### config.mk
export PLATFORM = asap7
export DESIGN_NAME = u_dec_pipe
export DESIGN_NICKNAME = d
export VERILOG_FILES = /design/src/rtl/u_dec_pipe.sv
export SDC_FILE = /design/constraint.sdc
export NUM_CORES = 1
export LEC_CHECK = 0
export CAP_MARGIN = 0
export CORE_MARGIN = 1.2
export CORE_UTILIZATION = 45
export CORNER = BC
export CTS_CLUSTER_DIAMETER = 25
export DETAILED_ROUTE_END_ITERATION = 6
export DONT_BUFFER_PORTS = 1
export GPL_TIMING_DRIVEN = 0
export PLACE_DENSITY = 0.58
export RECOVER_POWER = 25
export SLEW_MARGIN = 10
export SYNTH_ARGS = -nofsm -noshare
export SYNTH_HDL_FRONTEND = slang
export SYNTH_SLANG_ARGS = --single-unit
### constraint.sdc
# times in ps, capacitances in fF
create_clock -name i_clk -period 1450 [get_ports i_clk]
set_input_delay 145 -clock i_clk [delete_from_list [all_inputs] [get_ports i_clk]]
set_output_delay 145 -clock i_clk [all_outputs]
set_load 1 [all_outputs]
### src/rtl/u_dec_pipe.sv
// u_dec_pipe: a pipelined, flow-controlled thermometer-code decoder.
//
// It accepts candidate vectors on a valid/ready input and sorts each one into
// one of three classes:
//   - standard code: a run of ones at the LSB end with zeros above it;
//   - complemented code: a run of zeros at the LSB end with ones above it;
//   - invalid.
// For every vector it reports the binary run length, a polarity flag and an
// error flag. It also keeps a saturating count of the error results that have
// been consumed downstream.
//
// Pipeline:
//   S1 registers the raw vector. The classification is computed from that
//     register.
//   S2 registers the encoded result, which drives the outputs.
//
// Ports:
//   i_clk      rising-edge clock for all state
//   i_arst     asynchronous active-high reset
//   i_valid    upstream vector valid
//   o_ready    block can accept a vector this cycle (combinational on i_ready)
//   i_x        candidate vector, W bits
//   o_valid    decoded result valid
//   i_ready    downstream accepts the result
//   o_count    run length, CW bits
//   o_neg      1 = complemented code
//   o_err      1 = vector was not admissible
//   i_clr_err  synchronous clear of the error counter (wins over increment)
//   o_err_cnt  saturating count of error results transferred downstream
module u_dec_pipe #(
  parameter int W                     = 16,
  parameter bit P_ADMIT_COMPLIMENT_EN = 1'b1,
  parameter int ERR_CNT_W             = 8,
  localparam int CW                   = $clog2(W)
) (
  input  logic                 i_clk,
  input  logic                 i_arst,
  input  logic                 i_valid,
  output logic                 o_ready,
  input  logic [W-1:0]         i_x,
  output logic                 o_valid,
  input  logic                 i_ready,
  output logic [CW-1:0]        o_count,
  output logic                 o_neg,
  output logic                 o_err,
  input  logic                 i_clr_err,
  output logic [ERR_CNT_W-1:0] o_err_cnt
);

  // A vector of the form 2^k-1 (ones only at the LSB end) satisfies v & (v+1) == 0.
  // The all-ones vector also passes this test, because v+1 wraps to zero.
  function automatic logic is_therm(input logic [W-1:0] v);
    return (v & (v + W'(1))) == '0;
  endfunction

  function automatic logic [CW-1:0] pop_count(input logic [W-1:0] v);
    int unsigned n;
    n = 0;
    for (int i = 0; i < W; i++) begin
      if (v[i]) n++;
    end
    return CW'(n);
  endfunction

  logic          s1_valid;
  logic [W-1:0]  s1_x;
  logic          s2_can_load;

  logic          std_match;
  logic          cmp_match;
  logic [CW-1:0] cls_count;
  logic          cls_neg;
  logic          cls_err;

  // A stage may load when it is empty or when its contents leave in the same cycle.
  assign s2_can_load = !o_valid || i_ready;
  assign o_ready     = !s1_valid || s2_can_load;

  // S1: capture the raw vector. i_x is not sampled when i_valid is low.
  always_ff @(posedge i_clk or posedge i_arst) begin
    if (i_arst) begin
      s1_valid <= 1'b0;
      s1_x     <= '0;
    end else if (o_ready) begin
      s1_valid <= i_valid;
      if (i_valid) s1_x <= i_x;
    end
  end

  // Classification.
  // All-ones is excluded from the standard code. It then decodes as a
  // complemented code with a zero run length when that code is admitted,
  // and as an error otherwise.
  // All-zeros is excluded from the complemented code, so that the two
  // classes never overlap.
  // For a complemented code, the number of LSB zeros equals the number of
  // ones in the inverted vector.
  always_comb begin
    std_match = is_therm(s1_x) && (s1_x != '1);
    cmp_match = P_ADMIT_COMPLIMENT_EN && is_therm(~s1_x) && (s1_x != '0);
    cls_count = '0;
    cls_neg   = 1'b0;
    cls_err   = 1'b0;
    if (std_match) begin
      cls_count = pop_count(s1_x);
    end else if (cmp_match) begin
      cls_count = pop_count(~s1_x);
      cls_neg   = 1'b1;
    end else begin
      cls_err   = 1'b1;
    end
  end

  // S2: hold the encoded result. While stalled, nothing reloads, so the
  // outputs stay stable.
  always_ff @(posedge i_clk or posedge i_arst) begin
    if (i_arst) begin
      o_valid <= 1'b0;
      o_count <= '0;
      o_neg   <= 1'b0;
      o_err   <= 1'b0;
    end else if (s2_can_load) begin
      o_valid <= s1_valid;
      if (s1_valid) begin
        o_count <= cls_count;
        o_neg   <= cls_neg;
        o_err   <= cls_err;
      end
    end
  end

  // Error counter.
  // It counts only error results that are actually handed downstream, and it
  // saturates rather than wrapping. A clear in the same cycle takes priority.
  always_ff @(posedge i_clk or posedge i_arst) begin
    if (i_arst) begin
      o_err_cnt <= '0;
    end else if (i_clr_err) begin
      o_err_cnt <= '0;
    end else if (o_valid && i_ready && o_err && (o_err_cnt != '1)) begin
      o_err_cnt <= o_err_cnt + ERR_CNT_W'(1);
    end
  end

endmodule
# Yosys cells after proc, flatten, opt, wreduce, memory -nomap -nowiden
# Cells that the tools add are included.
# totals
in_bits	21
out_inout_bits	16
register_bits	32
wordCells	145
# classes
n_eq_ne	2
addsub	33
mux	85
bitwise_logic	3
reduce_logical	15
# op_table
operator	n
4-bit two-way mux	77
4-bit by 1-bit adder with 4-bit output, second input constant	30
16-bit by 1-bit adder with 16-bit output, second input constant	2
16-bit bitwise AND	2
16-bit logical NOT	2
8-bit two-way mux	2
16-bit inequality test, second input constant	1
16-bit NOT	1
16-bit nonzero test	1
8-bit by 1-bit adder with 8-bit output, second input constant	1
8-bit inequality test, second input constant	1
1-bit two-way mux	6
1-bit logical AND	5
2-bit AND reduction	2
1-bit logical NOT	2
1-bit logical OR	2
2-bit nonzero test	1

# Depth between registers and ports, before layout
# Gate-level depths: netlist of run 1.
# logic_depth
ltp_word	67
ltp_mapped	19
depth_no_buf	18

# Worst setup path before layout of run 1
# OpenSTA, ideal clock, no wires.
# synth_timing
kind	reg2reg
from	register s1_x[4]
to	register o_count[3]
setup_time_ps	14.7
synth_period_minus_slack_ps	505.1
path_buffers	1
setup_slack_ps	944.9
stages_incl_launch_ff	19
required_ps	1435.3
arrival_ps	490.3
cell_sequence	DFFASRHQNx1 -> BUFx4f -> XNOR2x2 -> XNOR2x2 -> XNOR2x2 -> FAx1 -> INVx1 -> FAx1 -> INVx1 -> FAx1 -> INVx1 -> FAx1 -> INVx1 -> AND2x2 -> AOI22x1 -> AOI211x1 -> AO21x2 -> OA31x2 -> OA31x2
# synth_between
elab_chain_len	48
elab_cells_between_ends	92
classes_between	add/sub: 24; eq/ne: 1; mux: 59; bitwise: 3; reduce/logical: 5
# synth_rtl
item	line_no	text
start: declaration	66	logic [W-1:0] s1_x;
start signal: assignment	86	if (i_valid) s1_x <= i_x;
16-bit NOT	100, 107	
4-bit two-way mux	60	if (v[i]) n++;
4-bit two-way mux	106	end else if (cmp_match) begin
4-bit two-way mux	104	if (std_match) begin
4-bit by 1-bit adder with 4-bit output	60	
4-bit two-way mux	60	
4-bit two-way mux	106	
4-bit two-way mux	104	
(+32 left out)	n/a	
4-bit by 1-bit adder with 4-bit output	60	
4-bit two-way mux	60	
4-bit two-way mux	106	
4-bit two-way mux	104	
4-bit by 1-bit adder with 4-bit output	60	
4-bit two-way mux	60	
4-bit two-way mux	106	
4-bit two-way mux (*)	104	
end signal: assignment	125	o_count <= cls_count;
end: declaration	43	output logic [CW-1:0] o_count,
# Mark *: on every way between the ends. The rest lies on a longest branch, timed or not. The select of a mux whose other input is x is not followed.
# A chain may end at the register's enable or synchronous reset.

# Final worst setup path of run 1
# layout_timing
from	register s1_x[1]
to	register o_count[3]
# layout_between
elab_chain_len	60
elab_cells_between_ends	113
classes_between	add/sub: 30; eq/ne: 1; mux: 74; bitwise: 3; reduce/logical: 5
# layout_rtl
item	line_no
16-bit NOT	100, 107
4-bit two-way mux	60
4-bit two-way mux	106
4-bit two-way mux	104
4-bit by 1-bit adder with 4-bit output	60
4-bit two-way mux	60
4-bit two-way mux	106
4-bit two-way mux	104
(+44 left out)	n/a
4-bit by 1-bit adder with 4-bit output	60
4-bit two-way mux	60
4-bit two-way mux	106
4-bit two-way mux	104
4-bit by 1-bit adder with 4-bit output	60
4-bit two-way mux	60
4-bit two-way mux	106
4-bit two-way mux (*)	104
# Marked as above.

==> results.yml, run 1 <==
clock_tree:
  ctsResizeCount: 0
  ctsRootBufferMaster: "BUFx2"
  postCtsHoldBufs: 0
  cts.path.max_buffers: 2
  htree_levels: 2
  insertion_delay_ps: 39
  cts_buffers: 5
  cts_setup_buffers: 0
  cts_tree: "built"
  cts_sinks: 32
  clk_pin_slew_ps: 26
critical_path:
  reg2reg_slack_ps: 911
  start_kind: "register"
  worstPathArrival_ps: 566
  crit_slowest_cell: "FAx1"
  critPathMaxStageDelay_ps: 60
  worstPathRequired_ps: 1476
  endpoint_kind: "register"
  worstPathMaxFanout: 10
  worstPathCellList: "BUFx6f -> XNOR2x2 -> XNOR2x2 -> XNOR2x2 -> FAx1 -> INVx1 -> FAx1 -> INVx1 -> FAx1 -> INVx1 -> FAx1 -> INVx1 -> AND2x2 -> AOI22x1 -> AOI211x1 -> AO21x2 -> OA31x2 -> OA31x2"
  crit_type: "reg2reg"
sta:
  tightestPinTransition_ps: 200
  finalSetupViolCount: 0
  tns_ps: 0
  period_share_pct: 37.2
  min_period_ps: 539
  grt_setup_unrepaired: "no"
  finClkSkew_ps: 3.22
  drv_slew: 0
  timing.fmax_mhz: 1850
  fin_ws_ps: 911
  max_slew_margin_pct: 37.5
  hold_viol_final: 0
cells_and_area:
  area_growth_pct: 10.8
  n_antenna_cell: 0
  fin_util_pct: 52.6
  final_cell_mix: "INVx1, DFFASRHQNx1, TIEHIx1, NAND2x1, AO21x1"
  nets: 366
  layout-drive-gt1-share_pct: 32.0
  final_common_cell: "INVx1"
  nFillCells: 478
yosys:
  syn_area_sq_um: 39.1
  synth_seq_cells: 32
  synth.top_cell.area_share_pct: 31.0
  netlist-cell-type-count: 39
  yosysWarningCount: 1
  ys_seq_area_share_pct: 31.0
  ys_top_cells_by_area: "DFFASRHQNx1, XNOR2x2, OA21x2, NAND2x1, AO21x1"
  synth_cells: 302
  yosysTopAreaCell: "DFFASRHQNx1"
  synth_area_per_cell_sq_um: 0.129
floorplan:
  core_area_sq_um: 82.3
  pin_count: 37
  die_x_um: 11.7
  initial_utilization_pct: 47.5
  dieArea_sq_um: 137
  rows: 33
  die_h_um: 11.7
placed_design:
  dp_slack_ps: 910
  port_buffers: 0
  gp_congestion: 0.547
  dp_hpwl_um: 559
status:
  outcome: "finished clean"
route:
  routedWlPerCell_um: 1.73
  wl_m2_um: 298
  wl_m4_um: 65
  drc: 0
  num_vias: 2661
  via_per_inst: 6.54
  first_iter_violations: 77
  routed_wl_um: 703
  wl_m3_um: 323
  dr.pass1.iters: 3
  route.antenna.remaining_nets: 0
grt:
  grt_pass1_wl_um: 1150
  grt_usage_pct: 6.43
  grt_pass1_vias: 2478
  globalRouteOverflowTotal: 0
  grt_max_degree: 33
power:
  power.total_mw: 0.243
  powerDensity_nw_per_um2: 5610
  p_leak_nw: 23.7
  ir_drop_mv: 1.52
hold_path:
  hold_class: "reg2reg"
run:
  cap_violations: 0
-- path summary, 6_finish.rpt --
path,from,to,cells past startpoint
max in group asynchronous,i_arst,s1_x[6]$_DFFE_PP0P_,1
setup reg to reg,s1_x[1]$_DFFE_PP0P_,o_count[3]$_DFFE_PP0P_,18
min in group asynchronous,i_arst,o_count[3]$_DFFE_PP0P_,1
hold / removal,s1_valid$_DFFE_PP0P_,o_valid$_DFFE_PP0P_,1
hold reg to reg,s1_valid$_DFFE_PP0P_,o_valid$_DFFE_PP0P_,1
setup / recovery,s1_x[1]$_DFFE_PP0P_,o_count[3]$_DFFE_PP0P_,18
-- layer usage --
metal | up-vias | share of wire [%] | track usage [%]
M2 | 1468 | 42 | 15.2
M3 | 118 | 46 | 12.3
M6 | 0 | 0 | 0
M7 | - | 0 | 0
M5 | 0 | 2.3 | 1.36
M4 | 19 | 9.2 | 2.46
M1 | 1056 | - | -
-- report_power, final --
group	total [mW]	internal, mW	switching [mW]
registers	0.0318	0.0284	0.00340
clock network	0.0275	0.0145	0.0129
logic	0.184	0.0912	0.0925
-- cells in the mapped netlist (all sizes together) --
cell / n
INV: 38
DFFASRHQN: 32
AO21: 26
NAND2: 26
OA21: 23
BUF: 21
XNOR2: 18
NOR2: 14
AND3: 11
OR3: 11
AND2: 10
AOI21: 8
OR2: 8
OR4: 8
AND4: 7
AO221: 6
FA: 5
OAI21: 5
MAJ: 4
AOI211: 3
OA211: 3
OR5: 3
AO22: 2
OA31: 2
XOR2: 2
AND5: 1
AO31: 1
AO32: 1
AOI22: 1
OAI22: 1
TIEHI: 1
-- stage by stage --
| stage | std cells | hold WS [ps] | instance area [sq um] |
|---|---|---|---|
| final | 407 | 37.8 | 43.3 |
| after global routing | 407 | 39.4 | 43.3 |
| after CTS | 407 | 37.6 | 43.3 |
| after detailed placement | 399 | 39.7 | 42.4 |
| after global placement | 399 | 39.2 | 42.4 |
| after floorplan | 333 | 38.0 | 40.5 |
-- final cells by class --
cell class / instances / area, sq um / share of cell area, %
buffer: 21 / 1.97 / 4.54
clock buffer: 7 / 0.831 / 1.92
tie: 32 / 1.40 / 3.23
sequential: 32 / 12.1 / 28.0
multi-input combinational: 210 / 23.3 / 53.8
clock inverter: 1 / 0.102 / 0.236
inverter: 38 / 1.66 / 3.84
tap: 66 / 1.92 / 4.44
-- worst max-delay path, delay by kind of cell (launching register included) --
family / cells / cell delay, ps
adders and majority gates: 4 / 176
AOI/OAI and AO/OA: 5 / 87
DFF: 1 / 54
xor gates and xnor gates: 3 / 76
buffers and inverters: 5 / 105
and+or+nand+nor: 1 / 24
-- cell families after synthesis --
kind of cell,after synthesis,share of synthesized area (%)
fa+ha+maj,9,3.95
xor+xnor,20,8.20
buf+inv,59,9.28
flops,32,31.0
other cells,1,0.112
compound gates,82,23.6
simple gates,99,23.8
-- flip-flops by register name (all words and copies together), names as in the netlist --
signal / count
o_err_cnt: 8
s1_x: 16
s1_valid: 1
o_neg: 1
o_count: 4
o_valid: 1
o_err: 1
Power figures use the tool's default switching activity.
==> run 2: changes to the inputs <==
ABC_AREA = 1   (was unset)
PLACE_DENSITY = 0.6   (was 0.58)
clock period = 471 ps   (was 1450 ps; I/O delays follow)
==> run 2 against run 1 <==
  * First-iteration DRC count fell by 6.5%
  * Synthesized cell count increased by 18%
  * Largest cell class unchanged
  * Critical path type unchanged
  * Routed wire length up 16%
  * The flow now finishes with violations (setup timing)
  * Global-route usage increased by 0.48 points
  * Final area increased by 15%
  * Largest power group unchanged
  * Sequential cell count did not move
==> results.yml, run 2 <==
placed_design:
  port_buffers: 0
  dp_hpwl_um: 645
  dpl-instance-area_sq_um: 46.7
  gp_congestion: 0.555
yosys:
  syn_area_sq_um: 43.2
  synth_cells: 356
  synth.most_common_cell: "INVx1"
  synthFlopType: "DFFASRHQNx1"
  synth_seq_cells: 32
  synth_common_cells: "INVx1, AO21x1, DFFASRHQNx1"
  synth.top_cell.area_share_pct: 28.1
  yosysWarningCount: 1
  netlist-cell-type-count: 38
  synth_area_per_cell_sq_um: 0.121
  ys_top_cells_by_area: "DFFASRHQNx1, AO21x1, INVx1, NOR2x1, OAI21x1"
  yosysTopAreaCell: "DFFASRHQNx1"
  ys_seq_area_share_pct: 28.1
  synthArstFlopShare_pct: 100
route:
  via_per_inst: 6.36
  wl_m3_um: 422
  routedWlPerCell_um: 1.66
  wl_m4_um: 57
  drc: 0
  first_iter_violations: 72
  routed_wl_um: 814
  dr.pass1.iters: 4
  num_vias: 3123
  wl_m2_um: 297
  route.antenna.remaining_nets: 0
clock_tree:
  htree_levels: 2
  ctsRootBufferMaster: "BUFx2"
  insertion_delay_ps: 39
  cts_buffers: 5
  cts.path.max_buffers: 2
  cts_sinks: 32
  clk_pin_slew_ps: 23
  cts_tree: "built"
critical_path:
  endpoint_kind: "register"
  worstPathRequired_ps: 497
  crit_slowest_cell: "FAx1"
  rr_startpoint: "s1_x[1]$_DFFE_PP0P_"
  worstPathCellList: "BUFx6f -> XOR2x2 -> NAND2x1 -> AOI21x1 -> NOR2x2 -> XOR2x2 -> FAx1 -> INVx1 -> FAx1 -> INVx1 -> FAx1 -> INVx1 -> FAx1 -> BUFx3 -> XNOR2x2 -> AND2x4 -> NAND2x2 -> OR3x1 -> NAND3x1 -> AOI21x1 -> OAI21x1"
  worstPathArrival_ps: 529
  critPathMaxStageDelay_ps: 51
  worstSetupStartpoint: "s1_x[1]$_DFFE_PP0P_"
  cpMostUsedCell: "FAx1"
  crit_type: "reg2reg"
  worstPathMaxFanout: 3
  start_kind: "register"
cells_and_area:
  multi_input_area_sq_um: 26.6
  seq_area_sq_um: 12.1
  final_cell_area_sq_um: 49.7
  layout-drive-gt1-share_pct: 29.0
  largestRegisters: "s1_x x16, o_err_cnt x8, o_count x4"
  regMostFlops: "s1_x"
  nFillCells: 528
  final_common_cell: "INVx1"
  nets: 446
  area_growth_pct: 15.0
  final_cell_mix: "INVx1, AO21x1, DFFASRHQNx1, TIEHIx1, NOR2x1"
  n_antenna_cell: 0
  fin_util_pct: 54.1
  largest_reg_flops: 16
sta:
  grt_setup_unrepaired: "yes"
  hold_viol_final: 0
  tns_ps: -105
  tightestPinTransition_ps: 204
  period_share_pct: 107
  finClkSkew_ps: 4.26
  timing.fmax_mhz: 1990
  max_slew_margin_pct: 36.2
  drv_slew: 0
  finalSetupViolCount: 4
  fin_ws_ps: -32.1
  min_period_ps: 503
hold_path:
  hold_class: "in2reg"
  min-delay-start: "i_x[2]"
grt:
  grt_usage_pct: 6.90
  grt_pass1_vias: 2946
  grt_max_degree: 33
  globalRouteOverflowTotal: 0
  grt_pass1_wl_um: 1360
power:
  power.switching_mw: 0.490
  p_clk_share_pct: 7.2
  p_leak_nw: 27.7
  switching_share_pct: 50.8
  combinationalPowerShare_pct: 83.1
  intPower_mw: 0.475
  powerDensity_nw_per_um2: 19400
  ir_drop_mv: 9.22
  seqPwrFrac_pct: 9.7
floorplan:
  pin_count: 37
  rows: 35
  dieArea_sq_um: 149
  die_h_um: 12.2
  initial_utilization_pct: 47.0
  core_area_sq_um: 91.9
  die_x_um: 12.2
status:
  outcome: "finished, violations left"
  failed_checks: "setup timing"
run:
  cap_violations: 0
## run 2: through the flow
step	total power [mW]	setup slack, ps	hold WS (ps)	std cells
floorplan	0.778	-87.8	36.9	387
global placement	0.817	-120	37.8	457
detailed placement	0.821	-121	38.3	457
CTS	0.971	-46.5	8.95	490
global route	1.01	-60.8	7.94	491
finish	0.965	-32.1	9.21	491
## run 2: layout make-up
cell class	count	share of cell area, %
sequential	32	24.4
timing repair buffer	28	4.90
clock buffer	7	1.35
inverter	68	6.25
tie	32	2.82
multi-input combinational	238	53.5
buffer	15	2.49
tap	70	4.11
clock inverter	1	0.147
## run 2: critical path: cells and delay by family (launching register included)
family | cells | cell delay (ps)
fa+ha+maj | 4 | 174
buf+inv | 5 | 83
xor+xnor | 3 | 78
simple gates | 6 | 76
flops | 1 | 45
compound gates | 3 | 31
## run 2: path summary, 6_finish.rpt
path / cells past startpoint / slack (ps) / endpoint
min reg2reg: 1 / 39 / o_count[0]$_DFFE_PP0P_
max in group asynchronous: 1 / 393 / s1_x[13]$_DFFE_PP0P_
min: 1 / 9 / s1_x[2]$_DFFE_PP0P_
max reg2reg: 21 / -32 / o_count[3]$_DFFE_PP0P_
max: 21 / -32 / o_count[3]$_DFFE_PP0P_
min in group asynchronous: 1 / 45 / s1_x[1]$_DFFE_PP0P_
## run 2: layer usage
| metal | track usage [%] | part of all wire [%] | vias up |
|---|---|---|---|
| M1 | - | - | 1229 |
| M2 | 14.6 | 36 | 1738 |
| M3 | 14.7 | 52 | 129 |
| M4 | 2.18 | 7.0 | 27 |
| M5 | 2.00 | 4.5 | 0 |
| M6 | 0 | 0 | 0 |
| M7 | 0 | 0 | - |
## run 2: logic make-up after synthesis
kind of cell,synth area share [%]
xor gates and xnor gates,4.86
adders and majority gates,2.36
AOI/OAI and AO/OA,22.5
buffers and inverters,10.7
other,0.101
and+or+nand+nor,31.4
DFF,28.1
## run 2: repair_timing
action / 4_1_cts / 5_1_grt
setup buffers: 24 / 3
endpoints found under the hold margin: 1 / 0
pin swaps: 17 / 16
gates resized for setup: 3 / 0
endpoints found under the setup margin: 4 / 4
hold buffers: 1 / 0
## run 2: power by group through the flow
stage | logic (mW) | clock network, mW | registers [mW]
6_report | 0.802 | 0.0696 | 0.0939
5_1_grt | 0.842 | 0.0730 | 0.0946
4_1_cts | 0.808 | 0.0703 | 0.0931
3_5_place_dp | 0.726 | 0 | 0.0957
3_3_place_gp | 0.721 | 0 | 0.0956
2_1_floorplan | 0.684 | 0 | 0.0947
==> run 3: changes to the inputs <==
ABC_AREA = unset   (was 1)
CORE_ASPECT_RATIO = 1.2   (was unset)
HOLD_SLACK_MARGIN = 8.0   (was unset)
==> run 3 against run 2 <==
  * The run still ends with setup timing unresolved
  * Critical path depth down 2
  * Count of clock-buffer cells in the layout unchanged
  * Clock skew down 0.72 ps
  * Final cell count down 8.4%
  * Maximum frequency up 1.4%
  * Power down 6.8%
  * Combinational power down 11%
  * Worst setup slack better by 6.8 ps
  * Final area down 6.4%
  * Largest cell class unchanged
==> results.yml, run 3 (synthesis gave the netlist of run 1 again) <==
sta:
  tightestPinTransition_ps: 199
  min_period_ps: 496
  max_slew_margin_pct: 37.7
  period_share_pct: 105
  finalSetupViolCount: 3
  grt_setup_unrepaired: "yes"
  finClkSkew_ps: 3.54
  drv_slew: 0
  hold_viol_final: 0
  whs_ps: 11.5
  fin_ws_ps: -25.3
  timing.fmax_mhz: 2010
floorplan:
  core_area_sq_um: 84.2
  initial_utilization_pct: 46.5
  die_x_um: 10.9
  dieArea_sq_um: 138
  rows: 37
  pin_count: 37
  die_h_um: 12.6
clock_tree:
  ctsRootBufferMaster: "BUFx2"
  htree_levels: 2
  clk_pin_slew_ps: 25
  cts_tree: "built"
  cts_sinks: 32
  insertion_delay_ps: 39
  cts.path.max_buffers: 2
  cts_buffers: 5
route:
  num_vias: 2774
  routed_wl_um: 718
  dr.pass1.iters: 4
  first_iter_violations: 62
  via_per_inst: 6.16
  route.antenna.remaining_nets: 0
  routedWlPerCell_um: 1.60
  drc: 0
critical_path:
  worstPathRequired_ps: 498
  reg2reg_slack_ps: -25
  r2r_cells: 19
  crit_type: "reg2reg"
  start_kind: "register"
  worstPathMaxFanout: 4
  endpoint_kind: "register"
  rr_startpoint: "s1_x[4]$_DFFE_PP0P_"
  rr_endpoint: "o_count[3]$_DFFE_PP0P_"
  worstPathArrival_ps: 523
grt:
  grt_pass1_wl_um: 1210
  globalRouteOverflowTotal: 0
  grt_pass1_vias: 2655
  grt_max_degree: 33
  grt_usage_pct: 6.60
power:
  intPower_mw: 0.534
  switching_share_pct: 40.7
  ir_drop_mv: 6.58
  power.switching_mw: 0.365
  powerDensity_nw_per_um2: 19300
  seqPwrFrac_pct: 10.8
  p_clk_share_pct: 9.4
  combinationalPowerShare_pct: 79.8
  p_leak_nw: 25.8
placed_design:
  dp_hpwl_um: 543
  gp_congestion: 0.535
  port_buffers: 0
  dp_cells: 407
  dp_slack_ps: -77.5
cells_and_area:
  final_cell_mix: "INVx1, BUFx2, DFFASRHQNx1, TIEHIx1, NAND2x1"
  stdcell_count: 450
  n_antenna_cell: 0
  final_common_cell: "INVx1"
  layout-drive-gt1-share_pct: 38.3
  fin_util_pct: 55.3
  nets: 401
  largest_reg_flops: 16
  area_growth_pct: 19.0
  regMostFlops: "s1_x"
  largestRegisters: "s1_x x16, o_err_cnt x8, o_count x4"
run:
  cap_violations: 0
status:
  outcome: "finished, violations left"
  failed_checks: "setup timing"
hold_path:
  min_path_cells: 2
  hold-path-endpoint: "o_valid$_DFFE_PP0P_"
  hold_class: "in2reg"
  min-delay-start: "i_ready"
## run 3: changes by cell type in the layout (fill, tap and decap cells not counted), sizes merged, moves of 7 or more
cell / before / now
NAND3: 7 / 0
OA21: 10 / 23
NOR2: 35 / 14
XNOR2: 4 / 18
AO21: 33 / 26
OR3: 2 / 11
OAI21: 21 / 5
INV: 69 / 39
AND3: 24 / 11
XOR2: 9 / 2
BUF: 50 / 63
OR4: 1 / 8
AOI21: 17 / 8
## run 3: worst max-delay path by stage
| stage | startpoint | to | slack [ps] |
|---|---|---|---|
| floorplan | s1_x[1]$_DFFE_PP0P_ | o_count[3]$_DFFE_PP0P_ | -33 |
| CTS | s1_x[4]$_DFFE_PP0P_ | o_count[3]$_DFFE_PP0P_ | -28 |
| finish | s1_x[4]$_DFFE_PP0P_ | o_count[3]$_DFFE_PP0P_ | -25 |
| global route | s1_x[4]$_DFFE_PP0P_ | o_count[3]$_DFFE_PP0P_ | -44 |
| detailed placement | s1_x[1]$_DFFE_PP0P_ | o_count[3]$_DFFE_PP0P_ | -78 |
| global placement | s1_x[1]$_DFFE_PP0P_ | o_count[3]$_DFFE_PP0P_ | -71 |
## run 3: routing by layer
metal | up-vias | track usage, % | part of all wire [%] | wire length, um
M1 | 1126 | - | - | -
M2 | 1527 | 14.4 | 39 | 281
M3 | 102 | 13.4 | 51 | 363
M4 | 19 | 2.41 | 7.2 | 52
M5 | 0 | 1.80 | 2.8 | 20
M6 | 0 | 0 | 0 | 0
M7 | - | 0 | 0 | 0
## run 3: through the flow
step	area [sq um]	setup TNS, ps	power [mW]
after floorplan	40.5	-65.3	0.637
after global placement	42.6	-172	0.669
after detailed placement	42.6	-197	0.673
after CTS	46.3	-76.0	0.892
after global routing	46.5	-125	0.937
final	46.5	-70.5	0.899
## run 3: timing repair
item                       in CTS  in global routing
hold endpoints to repair       19                  0
pin swaps                       9                  3
hold buffers                   18                  0
setup endpoints to repair       4                  3
setup buffers                  15                  2
gates resized for setup         1                  0
## run 3: power by group through the flow
| stage | Clock [mW] | Sequential (mW) | Combinational [mW] |
|---|---|---|---|
| after CTS | 0.0860 | 0.0975 | 0.708 |
| after detailed placement | 0 | 0.100 | 0.573 |
| after floorplan | 0 | 0.0991 | 0.538 |
| final | 0.0843 | 0.0973 | 0.717 |
| after global placement | 0 | 0.100 | 0.569 |
| after global routing | 0.0891 | 0.0982 | 0.749 |
## run 3: critical path, cell delays in order (launching register included)
cell and delay [ps]:
DFFASRHQNx1 48, BUFx6f 16, XNOR2x2 25, XNOR2x2 21, XNOR2x2 29, FAx1 45, INVx1 22, FAx1 33
INVx1 16, FAx1 32, INVx1 15, FAx1 20, XNOR2x2 29, XNOR2x2 21, XNOR2x2 28, BUFx6f 14
OR3x1 21, AOI21x1 9, OA21x2 17, OA31x2 19
## run 3: area by class of cell
type | instances | area [sq um]
plain buffers | 21 | 2.03
clock buffers | 7 | 0.831
clock inverters | 1 | 0.102
fillers | 489 | 37.6
inverters | 38 | 1.66
multi-input cells | 210 | 23.3
flip-flops and latches | 32 | 12.1
well taps | 74 | 2.16
tie cells | 32 | 1.40
repair buffers | 35 | 2.92
